[config.mk]
export PLATFORM = ihp-sg13g2
export DESIGN_NAME = bcd_to_bin_seq
export DESIGN_NICKNAME = d
export VERILOG_FILES = /design/src/rtl/bcd_to_bin_seq.sv
export SDC_FILE = /design/constraint.sdc
export NUM_CORES = 1
export LEC_CHECK = 0
export ABC_CLOCK_PERIOD_IN_PS = 1250
export BUFFER_PORTS_ARGS = -buffer_cell sg13g2_buf_2
export CAP_MARGIN = 20
export CELL_PAD_IN_SITES_DETAIL_PLACEMENT = 0
export CELL_PAD_IN_SITES_GLOBAL_PLACEMENT = 1
export CORE_MARGIN = 17
export CORE_UTILIZATION = 30
export DETAILED_ROUTE_END_ITERATION = 7
export PLACE_DENSITY = 0.68
export SLEW_MARGIN = 20
export SYNTH_ARGS = -nofsm -noshare
export SYNTH_HDL_FRONTEND = slang
export SYNTH_SLANG_ARGS = --single-unit
[constraint.sdc]
create_clock -name CLK -period 1.25 [get_ports CLK]
set_input_delay 0.25 -clock CLK [delete_from_list [all_inputs] [get_ports CLK]]
set_output_delay 0.25 -clock CLK [all_outputs]
set_load 0.05 [all_outputs]
[src/rtl/bcd_to_bin_seq.sv]
// Sequential two-digit BCD to binary converter using reverse double-dabble.
// It performs one shift/correct step per clock and pulses done when the result is ready.
module bcd_to_bin_seq #(
    parameter int BIN_W = 7,
    parameter int ITER  = 7
) (
    input  logic             CLK,
    input  logic             RST,
    input  logic             start,
    input  logic [3:0]       digit_2,
    input  logic [3:0]       digit_1,
    output logic             busy,
    output logic             done,
    output logic             err,
    output logic [BIN_W-1:0] bin_out
);

    localparam logic [1:0] IDLE  = 2'd0;
    localparam logic [1:0] SHIFT = 2'd1;
    localparam logic [1:0] DONE  = 2'd2;

    logic [1:0]       state_q, state_d;
    logic [14:0]      sr_q, sr_d;
    logic [2:0]       cnt_q, cnt_d;
    logic             err_q, err_d;
    logic [BIN_W-1:0] bin_q, bin_d;

    logic [14:0]      shifted;
    logic [14:0]      t;
    logic             bad_digit;

    // One reverse double-dabble step: shift right, then take 3 from any BCD nibble >= 8.
    always_comb begin
        t       = sr_q >> 1;
        shifted = t;
        if (t[14:11] >= 4'd8) begin
            shifted[14:11] = t[14:11] - 4'd3;
        end
        if (t[10:7] >= 4'd8) begin
            shifted[10:7] = t[10:7] - 4'd3;
        end
    end

    assign bad_digit = (digit_2 > 4'd9) || (digit_1 > 4'd9);

    // The result and the error flag are loaded on entry to DONE, so they are valid while done is high.
    always_comb begin
        state_d = state_q;
        sr_d    = sr_q;
        cnt_d   = cnt_q;
        err_d   = err_q;
        bin_d   = bin_q;
        case (state_q)
            IDLE: begin
                if (start) begin
                    sr_d  = {digit_2, digit_1, 7'b0};
                    cnt_d = 3'd0;
                    if (bad_digit) begin
                        state_d = DONE;
                        err_d   = 1'b1;
                        bin_d   = '0;
                    end else begin
                        state_d = SHIFT;
                    end
                end
            end
            SHIFT: begin
                sr_d  = shifted;
                cnt_d = cnt_q + 3'd1;
                if (cnt_q == 3'(ITER - 1)) begin
                    state_d = DONE;
                    err_d   = 1'b0;
                    bin_d   = BIN_W'(shifted[6:0]);
                end
            end
            DONE: begin
                state_d = IDLE;
            end
            default: begin
                state_d = IDLE;
            end
        endcase
    end

    always_ff @(posedge CLK) begin
        if (RST) begin
            state_q <= IDLE;
            sr_q    <= '0;
            cnt_q   <= '0;
            err_q   <= 1'b0;
            bin_q   <= '0;
        end else begin
            state_q <= state_d;
            sr_q    <= sr_d;
            cnt_q   <= cnt_d;
            err_q   <= err_d;
            bin_q   <= bin_d;
        end
    end

    assign busy    = (state_q != IDLE);
    assign done    = (state_q == DONE);
    assign err     = err_q;
    assign bin_out = bin_q;

endmodule

Word-level counts from Yosys, hierarchy flattened --
Index checks and enable logic that the tools add are counted.
Word-level totals: bits in registers 28, logic and storage cells 43, input port bits 11
Operators by class: mux-type cells 18, reductions and logical operators 7, add/sub/neg operators 3, eq/ne operators 6, order comparisons 4
Operators with widths (number):
- $pmux W15 S2 | 1
- $mux W7 | 3
- $mux W15 | 1
- $pmux W7 S2 | 1
- $gt A4 B4 Y1 const B | 2
- $mux W4 | 2
- $mux W2 | 3
- $ne A2 B2 Y1 const B | 3
- $pmux W3 S2 | 1
- $ge A3 B4 Y1 const B | 1
- $ge A4 B4 Y1 const B | 1
- $pmux W2 S2 | 1
- $reduce_and A2 Y1 | 2
- $reduce_and A4 Y1 | 1
- $reduce_bool A2 Y1 | 2
- $sub A3 B2 Y4 const B | 1
- $sub A4 B2 Y4 const B | 1
- $add A3 B1 Y3 const B | 1
- $eq A3 B3 Y1 const B | 1
- $mux W1 | 3
- $mux W3 | 1
- $eq A2 B1 Y1 const B | 1
- $eq A2 B2 Y1 const B | 1
- $logic_not A2 Y1 | 1
- 2 further kinds | 2

Logic depth before layout (Yosys ltp) --
Gate-level depths: netlist of the first run.
word-level depth 5, depth in mapped cells 7

Worst setup path before layout of the first run --
Ideal clock, no wire load.
path kind register to register, start register state_q[0], end register bin_q[6] (netlist: bin_out[6]), slack 0.203 ns, data arrival time 0.925 ns, library setup time 0.122 ns, cell stages (with the launch flop) 6, cell sequence dfrbpq_1 -> buf_16 -> and2_1 -> a22oi_1 -> nor3_2 -> mux2_1
Between the ends: word-level cells in the longest chain between the ends 3
RTL lines:
- start, declared | line 22 | logic [1:0] state_q, state_d;
- start signal, assigned | line 93 | state_q <= state_d;
- $eq A2 B1 Y1 or $logic_not A2 Y1 (tied branches) | line 53 | case (state_q)
- $ne A2 B2 Y1 (no line) or $reduce_bool A2 Y1 (tied branches)
- $reduce_and A4 Y1 (no line)
- end signal, assigned | line 97 | bin_q <= bin_d;
- end, declared | line 26 | logic [BIN_W-1:0] bin_q, bin_d;
Several ways; a longest one is shown, not always the timed one. A chain may end at the register's enable or synchronous reset.

Worst setup path in the final report of the first run --
start register state_q[0], end output done
Between the ends: word-level cells in the longest chain between the ends 1
RTL lines:
- $eq A2 B2 Y1 | line 102 | assign done = (state_q == DONE);
- end, declared | line 13 | output logic done,
No other way between the ends.

==> out/qor.txt, run 1 <==
Post-synthesis cell count = 150
Remaining DRCs = 0
Cell area after synthesis = 2570 um^2
Cell accounting for the most synthesized area = dfrbpq_1
DRT Metal2 WL = 2.27 mm
Setup_tns = 0 ns
Yosys cell types = 30
Final setup fails = 0
CTS Hold Buffers Added = 0
Std cell rows = 23
Commonest cells post-synth = dfrbpq_1 (27), nor2_1 (24), mux2_1 (11), nand2_1 (11)
Core box area = 8010 um^2
Worst EP required = 1.00 ns
Worst slew pin tran = 0.270 ns
Buf/Inv on CP = 2
Fmax = 0.917 GHz
Most common cell in the netlist = dfrbpq_1
# port buffers = 20
Gr usage total = 3.98%
Clock power share = 18.8%
Initial Utilization = 32.0%
Sequential power share = 70.6%
DRT Wirelength = 4.10 mm
Sequence of cells on the critical path = buf_1 -> nor2_1 -> buf_2
Max_slew headroom = 89.2%
CP Launch Type = flip-flop
WL Metal3 = 1.79 mm
Max IR drop VDD = 0.00314 V
Worst hold margin = 0.257 ns
CTS tree = done
Total number of vias = 1095
CP max FO = 7
Total power = 0.00174 W
1st-pass router iterations = 4
Critical path arrival = 0.84 ns
Max Cap Viol = 0
Synth top area cells = dfrbpq_1 (52%), mux2_1 (7.8%), nor2_1 (6.8%), a22oi_1 (3.8%), o21ai_1 (3.2%)
Clock slew seen by the registers of the worst setup and hold paths = 0.05 ns
RSZ-0062 raised after global routing = no
Hold/Removal Path Class = input pin to flip-flop
Clock Latency Late Sink = 0.19 ns
Post-cts resize count = 0
Max stage delay cell, worst path = dfrbpq_1
Ant. Diodes = 0
Share of cells above drive strength 1 = 15.5%
Top Layer Used = Metal4
CP Class = flip-flop to primary output
I/O Pins = 21
Initial antenna violation count = 0
Post-CTS setup buffers = 0
CP max stage delay = 0.24 ns
Lkg Pwr = 320 nW
Vias in the first global route = 1209
Detailed placement HPWL = 3.20 mm
RePlAce Congestion = 0.436
Sw frac = 17.5%
First-pass GRT wire length = 6.97 mm
Nets@finish = 218
Total CTS buffers = 5
Combinational fraction of design power = 10.6%
Via density = 5.32
Avg Inst Size Synth = 17.1 um^2
Crit path time final = 1.09 ns
Synth-to-Final Area Change = 16.4%
Largest net degree at the start of global routing = 9
Power Internal = 0.00143 W
Yosys Warn Count = 1
CP Capture Type = primary output
Routed Antenna Nets = 0
Die W = 126 um
Synth top area share = 51.6%
Max-fanout violation count = 0
Power Dens Cells = 582 nW/um^2
Iter 0 DRT Violations = 56
Hold Vio Cnt, Final = 0
DIE AREA = 16000 um^2
N_taps = 0
Sequential area share after synthesis = 51.6%
CP top delay family = buffers and inverters
Fin. max-slew vios = 0
P_sw = 0.000305 W
Tcrit/Tclk final = 87.3%
#FFs+latches synth = 27
Die height = 126 um
Overflow after GRT = 0
H-tree depth = 2
Clk sinks = 27
Max clock buf depth = 2
Clock skew = 0.00289 ns
CTS root buf = buf_4
Outcome = finished, final reports clean
Drt wl/cell = 19.9 um
Top FF cell, synth = dfrbpq_1
WL Metal4 = 42 um
## path summary, 6_finish.rpt
kind | cells after the start | slack [ns] | start | end
setup / recovery | 3 | 0.16 | state_q[0] | done
hold / removal | 3 | 0.26 | digit_2[3] | sr_q[14]
setup reg to reg | 5 | 0.20 | state_q[0] | cnt_q[2]
hold reg to reg | 2 | 0.30 | sr_q[14] | sr_q[14]
## registers in the layout, summed over array words and instances (netlist names)
register,count
cnt_q,3
state_q,2
bin_out,7
err,1
sr_q,14
## area by class of cell
type	instances	area, um^2
tie	27	196
multi-input combinational	108	1080
timing repair buffer	32	272
fill	543	5030
clock buffer	5	72.6
clock inverter	1	5.44
inverter	6	34.5
sequential	27	1320
## tightest hold or removal path, cell delays in order
cell     delay, ns
buf_2         0.06
nand3_1       0.04
a21oi_1       0.06
## cells in the final DEF, fill, tap and decap left out
cell type	count
dfrbpq_1	27
tiehi	27
nor2_1	24
buf_2	22
mux2_1	11
nand2_1	11
buf_1	10
o21ai_1	9
a22oi_1	9
and2_1	8
nor2b_1	8
nor3_1	7
inv_1	6
a21oi_1	5
buf_4	5
nand2b_1	2
or3_1	2
a221oi_1	2
nor2_2	1
inv_2	1
and3_1	1
nand3b_1	1
xnor2_1	1
and3_2	1
nor2b_2	1
nor3_2	1
or2_1	1
a21o_1	1
nand3_1	1
## cells by family (layout without fill, tap and decap cells)
family	Yosys count	after routing	synth area share, %
flip-flops	27	27	51.6
AO/OA/AOI/OAI	26	26	10.4
other	1	27	0.283
buffers and inverters	14	44	5.94
XOR/XNOR	1	1	0.566
multiplexers	11	11	7.78
AND/OR/NAND/NOR	70	70	23.5
## through the flow
step | setup WS [ns] | std cells | utilization (%) | area, um^2
6_report | 0.159 | 206 | 37.3 | 2990
3_3_place_gp | 0.180 | 200 | 36.3 | 2910
5_1_grt | 0.0668 | 206 | 37.3 | 2990
3_5_place_dp | 0.192 | 200 | 36.3 | 2910
2_1_floorplan | 0.203 | 176 | - | 2750
4_1_cts | 0.152 | 206 | 37.3 | 2990
## power by group through the flow
stage | logic, W | clock network (W) | registers [W]
after floorplan | 0.000142 | 0 | 0.00124
after global placement | 0.000185 | 0 | 0.00124
after detailed placement | 0.000186 | 0 | 0.00124
after CTS | 0.000186 | 0.000345 | 0.00123
after global routing | 0.000208 | 0.000379 | 0.00123
final | 0.000184 | 0.000327 | 0.00123
## routing by layer
| metal | GRT usage [%] | vias to the layer above |
|---|---|---|
| Metal1 | - | 613 |
| Metal2 | 10.0 | 472 |
| Metal3 | 6.33 | 10 |
| Metal4 | 0 | 0 |
| Metal5 | 0 | - |
Note: power is estimated with default switching activity, not from simulation.
==> inputs of run 2 (changes only) <==
- CELL_PAD_IN_SITES_DETAIL_PLACEMENT: 0 -> 1
- CELL_PAD_IN_SITES_GLOBAL_PLACEMENT: 1 -> 2
- PLACE_DENSITY: 0.68 -> 0.77
- RECOVER_POWER: not set -> 25
- SKIP_LAST_GASP: not set -> 1
==> out/qor.txt, run 2 (synthesis results as in run 1) <==
Outcome = finished, final reports clean
Clock slew seen by the registers of the worst setup and hold paths = 0.05 ns (about the same)
Worst slew pin tran = 0.303 ns (+0.0330 ns)
Hold/Removal Path Class = input pin to flip-flop
Sequence of cells on the critical path = nor2_1 -> and3_2 -> nor3_2 -> buf_2 -> mux2_1
DRT Wirelength = 4.75 mm (+16%)
Drt wl/cell = 23.1 um (+16%)
Worst EP required = 1.33 ns (+0.33 ns)
WL Metal4 = 7 um (-83%)
Remaining DRCs = 0 (unchanged)
# port buffers = 20 (unchanged)
Nets@finish = 218 (unchanged)
Max stage delay cell, worst path = dfrbpq_1
CP Capture Type = flip-flop
R2R Path Start = state_q[0]
CTS tree = done
Reg2Reg Setup Slack = 0.15 ns (-0.05 ns)
Max-fanout violation count = 0 (unchanged)
Most frequent cells in the layout = dfrbpq_1 (27), tiehi (27), nor2_1 (25)
Iter 0 DRT Violations = 63 (+13%)
RSZ-0062 raised after global routing = no
WL Metal3 = 1.87 mm (+4.5%)
Max clock buf depth = 2 (unchanged)
Flip-flop count of the largest register after layout = 14 (unchanged)
Die height = 126 um (unchanged)
Crit path time final = 1.10 ns (+0.00760 ns)
FF-to-FF End = bin_out[1]
Total CTS buffers = 5 (unchanged)
Ant. Diodes = 0 (unchanged)
Detailed placement HPWL = 3.75 mm (+17%)
Clock skew = 0.00635 ns (+0.00346 ns)
CP endpoint = bin_out[1]
N_taps = 0 (unchanged)
Largest net degree at the start of global routing = 9 (unchanged)
Via density = 5.37 (+1.1%)
Core box area = 8010 um^2 (unchanged)
Fmax = 0.911 GHz (-0.69%)
Final WS setup = 0.152 ns (-0.00760 ns)
CP max FO = 8 (+1)
Reg2reg path depth = 5 (unchanged)
1st-pass router iterations = 4 (unchanged)
Share of cells above drive strength 1 = 11.2% (-4.4 points)
Tcrit/Tclk final = 87.9% (+0.61 points)
Max Cap Viol = 0 (unchanged)
Critical Path Source = state_q[0]
Max IR drop VDD = 0.00384 V (+22%)
CTS Hold Buffers Added = 0 (unchanged)
CTS root buf = buf_4
Fin. max-slew vios = 0 (unchanged)
CP Launch Type = flip-flop
Final setup fails = 0 (unchanged)
Routed Antenna Nets = 0 (unchanged)
DRT Metal2 WL = 2.88 mm (+27%)
Dpl ws = 0.141 ns (-0.0507 ns)
Clk sinks = 27 (unchanged)
Power Dens Cells = 591 nW/um^2 (+1.6%)
Largest Register = sr_q
Gr usage total = 4.49% (+0.51 points)
Top Layer Used = Metal4
CP Class = flip-flop to flip-flop
Post-cts resize count = 0 (unchanged)
Setup_tns = 0 ns (unchanged)
DP Area = 2910 um^2 (unchanged)
Lkg Pwr = 304 nW (-4.9%)
Critical path arrival = 1.18 ns (+0.34 ns)
Post-route cell area = 2970 um^2 (-0.61%)
Fillers = 600 (+10%)
Clock Latency Late Sink = 0.20 ns (about the same)
Total number of vias = 1107 (+1.1%)
Post-CTS setup buffers = 0 (unchanged)
Die W = 126 um (unchanged)
CP max stage delay = 0.28 ns (+0.04 ns)
DIE AREA = 16000 um^2 (unchanged)
I/O Pins = 21 (unchanged)
Std cell rows = 23 (unchanged)
Hold Vio Cnt, Final = 0 (unchanged)
Initial Utilization = 32.0% (unchanged)
Initial antenna violation count = 0 (unchanged)
Max_slew headroom = 87.9% (-1.3 points)
Synth-to-Final Area Change = 15.7%
Vias in the first global route = 1289 (+6.6%)
RePlAce Congestion = 0.436 (unchanged)
Overflow after GRT = 0 (unchanged)
H-tree depth = 2 (unchanged)
First-pass GRT wire length = 7.89 mm (+13%)
-- run 2: changes by cell type in the layout (fill, tap and decap cells not counted) --
cell,delta
nor2_2,-1
nor2_1,+1
buf_1,+8
buf_2,-8
-- run 2: critical path, delay by kind of cell, from the launching register on --
kind / cells / cell delay (ns)
and+or+nand+nor: 3 / 0.34
DFF: 1 / 0.28
buffers and inverters: 1 / 0.17
muxes: 1 / 0.19
-- run 2: how the worst min path moves through the flow --
stage,start,end,slack (ns),cells after the start
after floorplan,sr_q[14],sr_q[14],0.27,2
after global placement,sr_q[14],sr_q[14],0.29,2
after detailed placement,err,err,0.30,2
after CTS,digit_2[3],sr_q[14],0.25,3
after global routing,digit_1[3],sr_q[10],0.26,3
final,digit_1[3],sr_q[10],0.26,3
-- run 2: area by class of cell --
type | instances | area (um^2) | area share, %
Clock buffer | 5 | 72.6 | 2.44
Clock inverter | 1 | 5.44 | 0.183
Inverter | 6 | 34.5 | 1.16
Multi-Input combinational cell | 108 | 1080 | 36.4
Sequential cell | 27 | 1320 | 44.6
Tie cell | 27 | 196 | 6.60
Timing Repair Buffer | 32 | 258 | 8.68
-- run 2: through the flow --
step	instances	util (%)	hold slack, ns	total power, W
after CTS	206	37.3	0.255	0.00177
final	206	37.0	0.262	0.00176
after floorplan	176	-	0.273	0.00139
after global placement	200	36.3	0.287	0.00143
after detailed placement	200	36.3	0.296	0.00143
after global routing	206	37.0	0.258	0.00183
-- run 2: routing by layer --
layer   vias up  global-route usage (%)
Metal1      622                       -
Metal2      479                    12.4
Metal3        6                    6.33
Metal5        -                       0
Metal4        0                       0
-- run 2: where the power goes --
part,switching [W],internal [W]
clock,0.000187,0.000151
combinational,0.000118,0.0000732
sequential,0.0000190,0.00121
total,0.000323,0.00143
==> inputs of run 3 (changes only) <==
- SETUP_SLACK_MARGIN: not set -> 0.4
==> out/qor.txt, run 3 (synthesis results as in run 1) <==
WL Metal3 = 2.03 mm (+8.7%)
Std cell rows = 23 (unchanged)
Iter 0 DRT Violations = 82 (+30%)
DRT Metal2 WL = 3.16 mm (+9.5%)
GR Layer Usage Metal3 = 6.60% (+0.27 points)
RSZ-0062 raised after global routing = yes
Hold Crit Depth = 3 (unchanged)
Core box area = 8010 um^2 (unchanged)
Max clock buf depth = 2 (unchanged)
Clock Latency Late Sink = 0.20 ns (about the same)
CP max stage delay = 0.24 ns (-0.04 ns)
DRT Wirelength = 5.19 mm (+9.2%)
Hold/Removal Path Class = input pin to flip-flop
Lkg Pwr = 291 nW (-4.4%)
DP Area = 2910 um^2 (about the same)
Power Dens Cells = 567 nW/um^2 (-4.1%)
Setup_tns = 0 ns (unchanged)
Worst hold start = digit_2[3]
Largest Register = sr_q
Die height = 126 um (unchanged)
Max stage delay cell, worst path = dfrbpq_2
RePlAce Congestion = 0.436 (+0.21%)
Final setup fails = 0 (unchanged)
Final core occ = 40.6% (+3.5 points)
Worst slew pin tran = 0.285 ns (-0.0189 ns)
Worst hold endpoint = sr_q[14]
Remaining DRCs = 0 (unchanged)
Critical path arrival = 1.10 ns (-0.08 ns)
Die W = 126 um (unchanged)
Synth-to-Final Area Change = 26.7%
Worst EP required = 1.33 ns (about the same)
R2R Path Start = state_q[0]
Metal4 usage = 0% (unchanged)
Fmax = 0.979 GHz (+7.5%)
Most frequent cells in the layout = tiehi (27), buf_1 (27), nor2_1 (22), dfrbpq_1 (22), buf_2 (18)
Overflow after GRT = 0 (unchanged)
CTS tree = done
DIE AREA = 16000 um^2 (unchanged)
I/O Pins = 21 (unchanged)
Initial Utilization = 32.0% (unchanged)
Max IR drop VDD = 0.00361 V (-5.8%)
Crit path time final = 1.02 ns (-0.0770 ns)
Via density = 5.36 (-0.17%)
GR Util Metal2 = 13.5% (+1.1 points)
Routed Antenna Nets = 0 (unchanged)
Initial antenna violation count = 0 (unchanged)
Drt wl/cell = 23.1 um (about the same)
CP Class = flip-flop to flip-flop
Max_slew headroom = 88.7% (+0.75 points)
Total number of vias = 1207 (+9.0%)
Gr usage total = 4.81% (+0.31 points)
# port buffers = 20 (unchanged)
Max-fanout violation count = 0 (unchanged)
H-tree depth = 2 (unchanged)
Flip-flop count of the largest register after layout = 14 (unchanged)
Grt peak-use layer = Metal2
Clk sinks = 27 (unchanged)
Clock skew = 0.00807 ns (+0.00172 ns)
CP max FO = 8 (unchanged)
Nets@finish = 235 (+7.8%)
Reg2reg path depth = 5 (unchanged)
1st-pass router iterations = 4 (unchanged)
Share of cells above drive strength 1 = 21.3% (+10 points)
Total CTS buffers = 5 (unchanged)
Largest net degree at the start of global routing = 9 (unchanged)
Clock slew seen by the registers of the worst setup and hold paths = 0.06 ns (about the same)
Worst hold margin = 0.251 ns (-0.0115 ns)
Ant. Diodes = 0 (unchanged)
Outcome = finished, final reports clean
N_taps = 0 (unchanged)
Reg2Reg Setup Slack = 0.23 ns (+0.08 ns)
Vias in the first global route = 1338 (+3.8%)
CTS root buf = buf_4
CP Capture Type = flip-flop
Post-route cell area = 3250 um^2 (+9.5%)
CP Launch Type = flip-flop
WL Metal4 = 8 um (+14%)
Tcrit/Tclk final = 81.7% (-6.2 points)
Sequence of cells on the critical path = and2_1 -> a22oi_1 -> nor3_1 -> buf_8 -> mux2_1
Max Cap Viol = 0 (unchanged)
Hold Vio Cnt, Final = 0 (unchanged)
FF-to-FF End = bin_out[0]
Fin. max-slew vios = 0 (unchanged)
First-pass GRT wire length = 8.42 mm (+6.7%)
Detailed placement HPWL = 3.81 mm (+1.7%)
-- run 3: where the power goes --
part           internal (W)  switching (W)  total [W]
registers           0.00121      0.0000201    0.00123
logic              0.000113       0.000132   0.000245
clock network      0.000169       0.000199   0.000368
-- run 3: what timing repair did --
item / in CTS / in global routing
resized for setup: 17 / 17
setup endpoints to repair: 26 / 26
setup buffers: 14 / 3
pin swaps: 1 / 11
endpoints found under the hold margin: 0 / 0
hold buffers: 0 / 0
-- run 3: final cells by class --
cell class                 instances  area (um^2)
fill                             576         4760
sequential                        27         1330
multi-input combinational        108         1120
timing repair buffer              49          468
tie                               27          196
clock buffer                       7         87.1
inverter                           6         39.9
clock inverter                     1         5.44
-- run 3: how the worst max path moves through the flow --
stage | startpoint | end | slack (ns) | cells past startpoint
after floorplan | state_q[0] | bin_out[6] | 0.22 | 5
after global placement | digit_1[1] | bin_out[1] | 0.20 | 6
after detailed placement | digit_1[1] | bin_out[2] | 0.18 | 6
after CTS | state_q[0] | sr_q[11] | 0.28 | 6
after global routing | state_q[0] | bin_out[0] | 0.17 | 5
final | state_q[0] | bin_out[0] | 0.23 | 5
-- run 3: metal layers --
metal | vias up | part of all wire [%]
Metal4 | 0 | 0.15
Metal2 | 550 | 61
Metal1 | 652 | -
Metal3 | 5 | 39
Metal5 | - | 0
-- run 3: critical path, delay by kind of cell (launching register included) --
family	cells	cell delay, ns
mux	1	0.16
compound gates	1	0.06
buf+inv	1	0.14
flops	1	0.24
simple gates	2	0.30
-- run 3: stage by stage --
step | setup slack [ns] | std cells | total power (W)
after floorplan | 0.224 | 176 | 0.00139
after global placement | 0.203 | 200 | 0.00143
after detailed placement | 0.179 | 200 | 0.00143
after CTS | 0.280 | 222 | 0.00183
after global routing | 0.173 | 225 | 0.00191
final | 0.229 | 225 | 0.00184
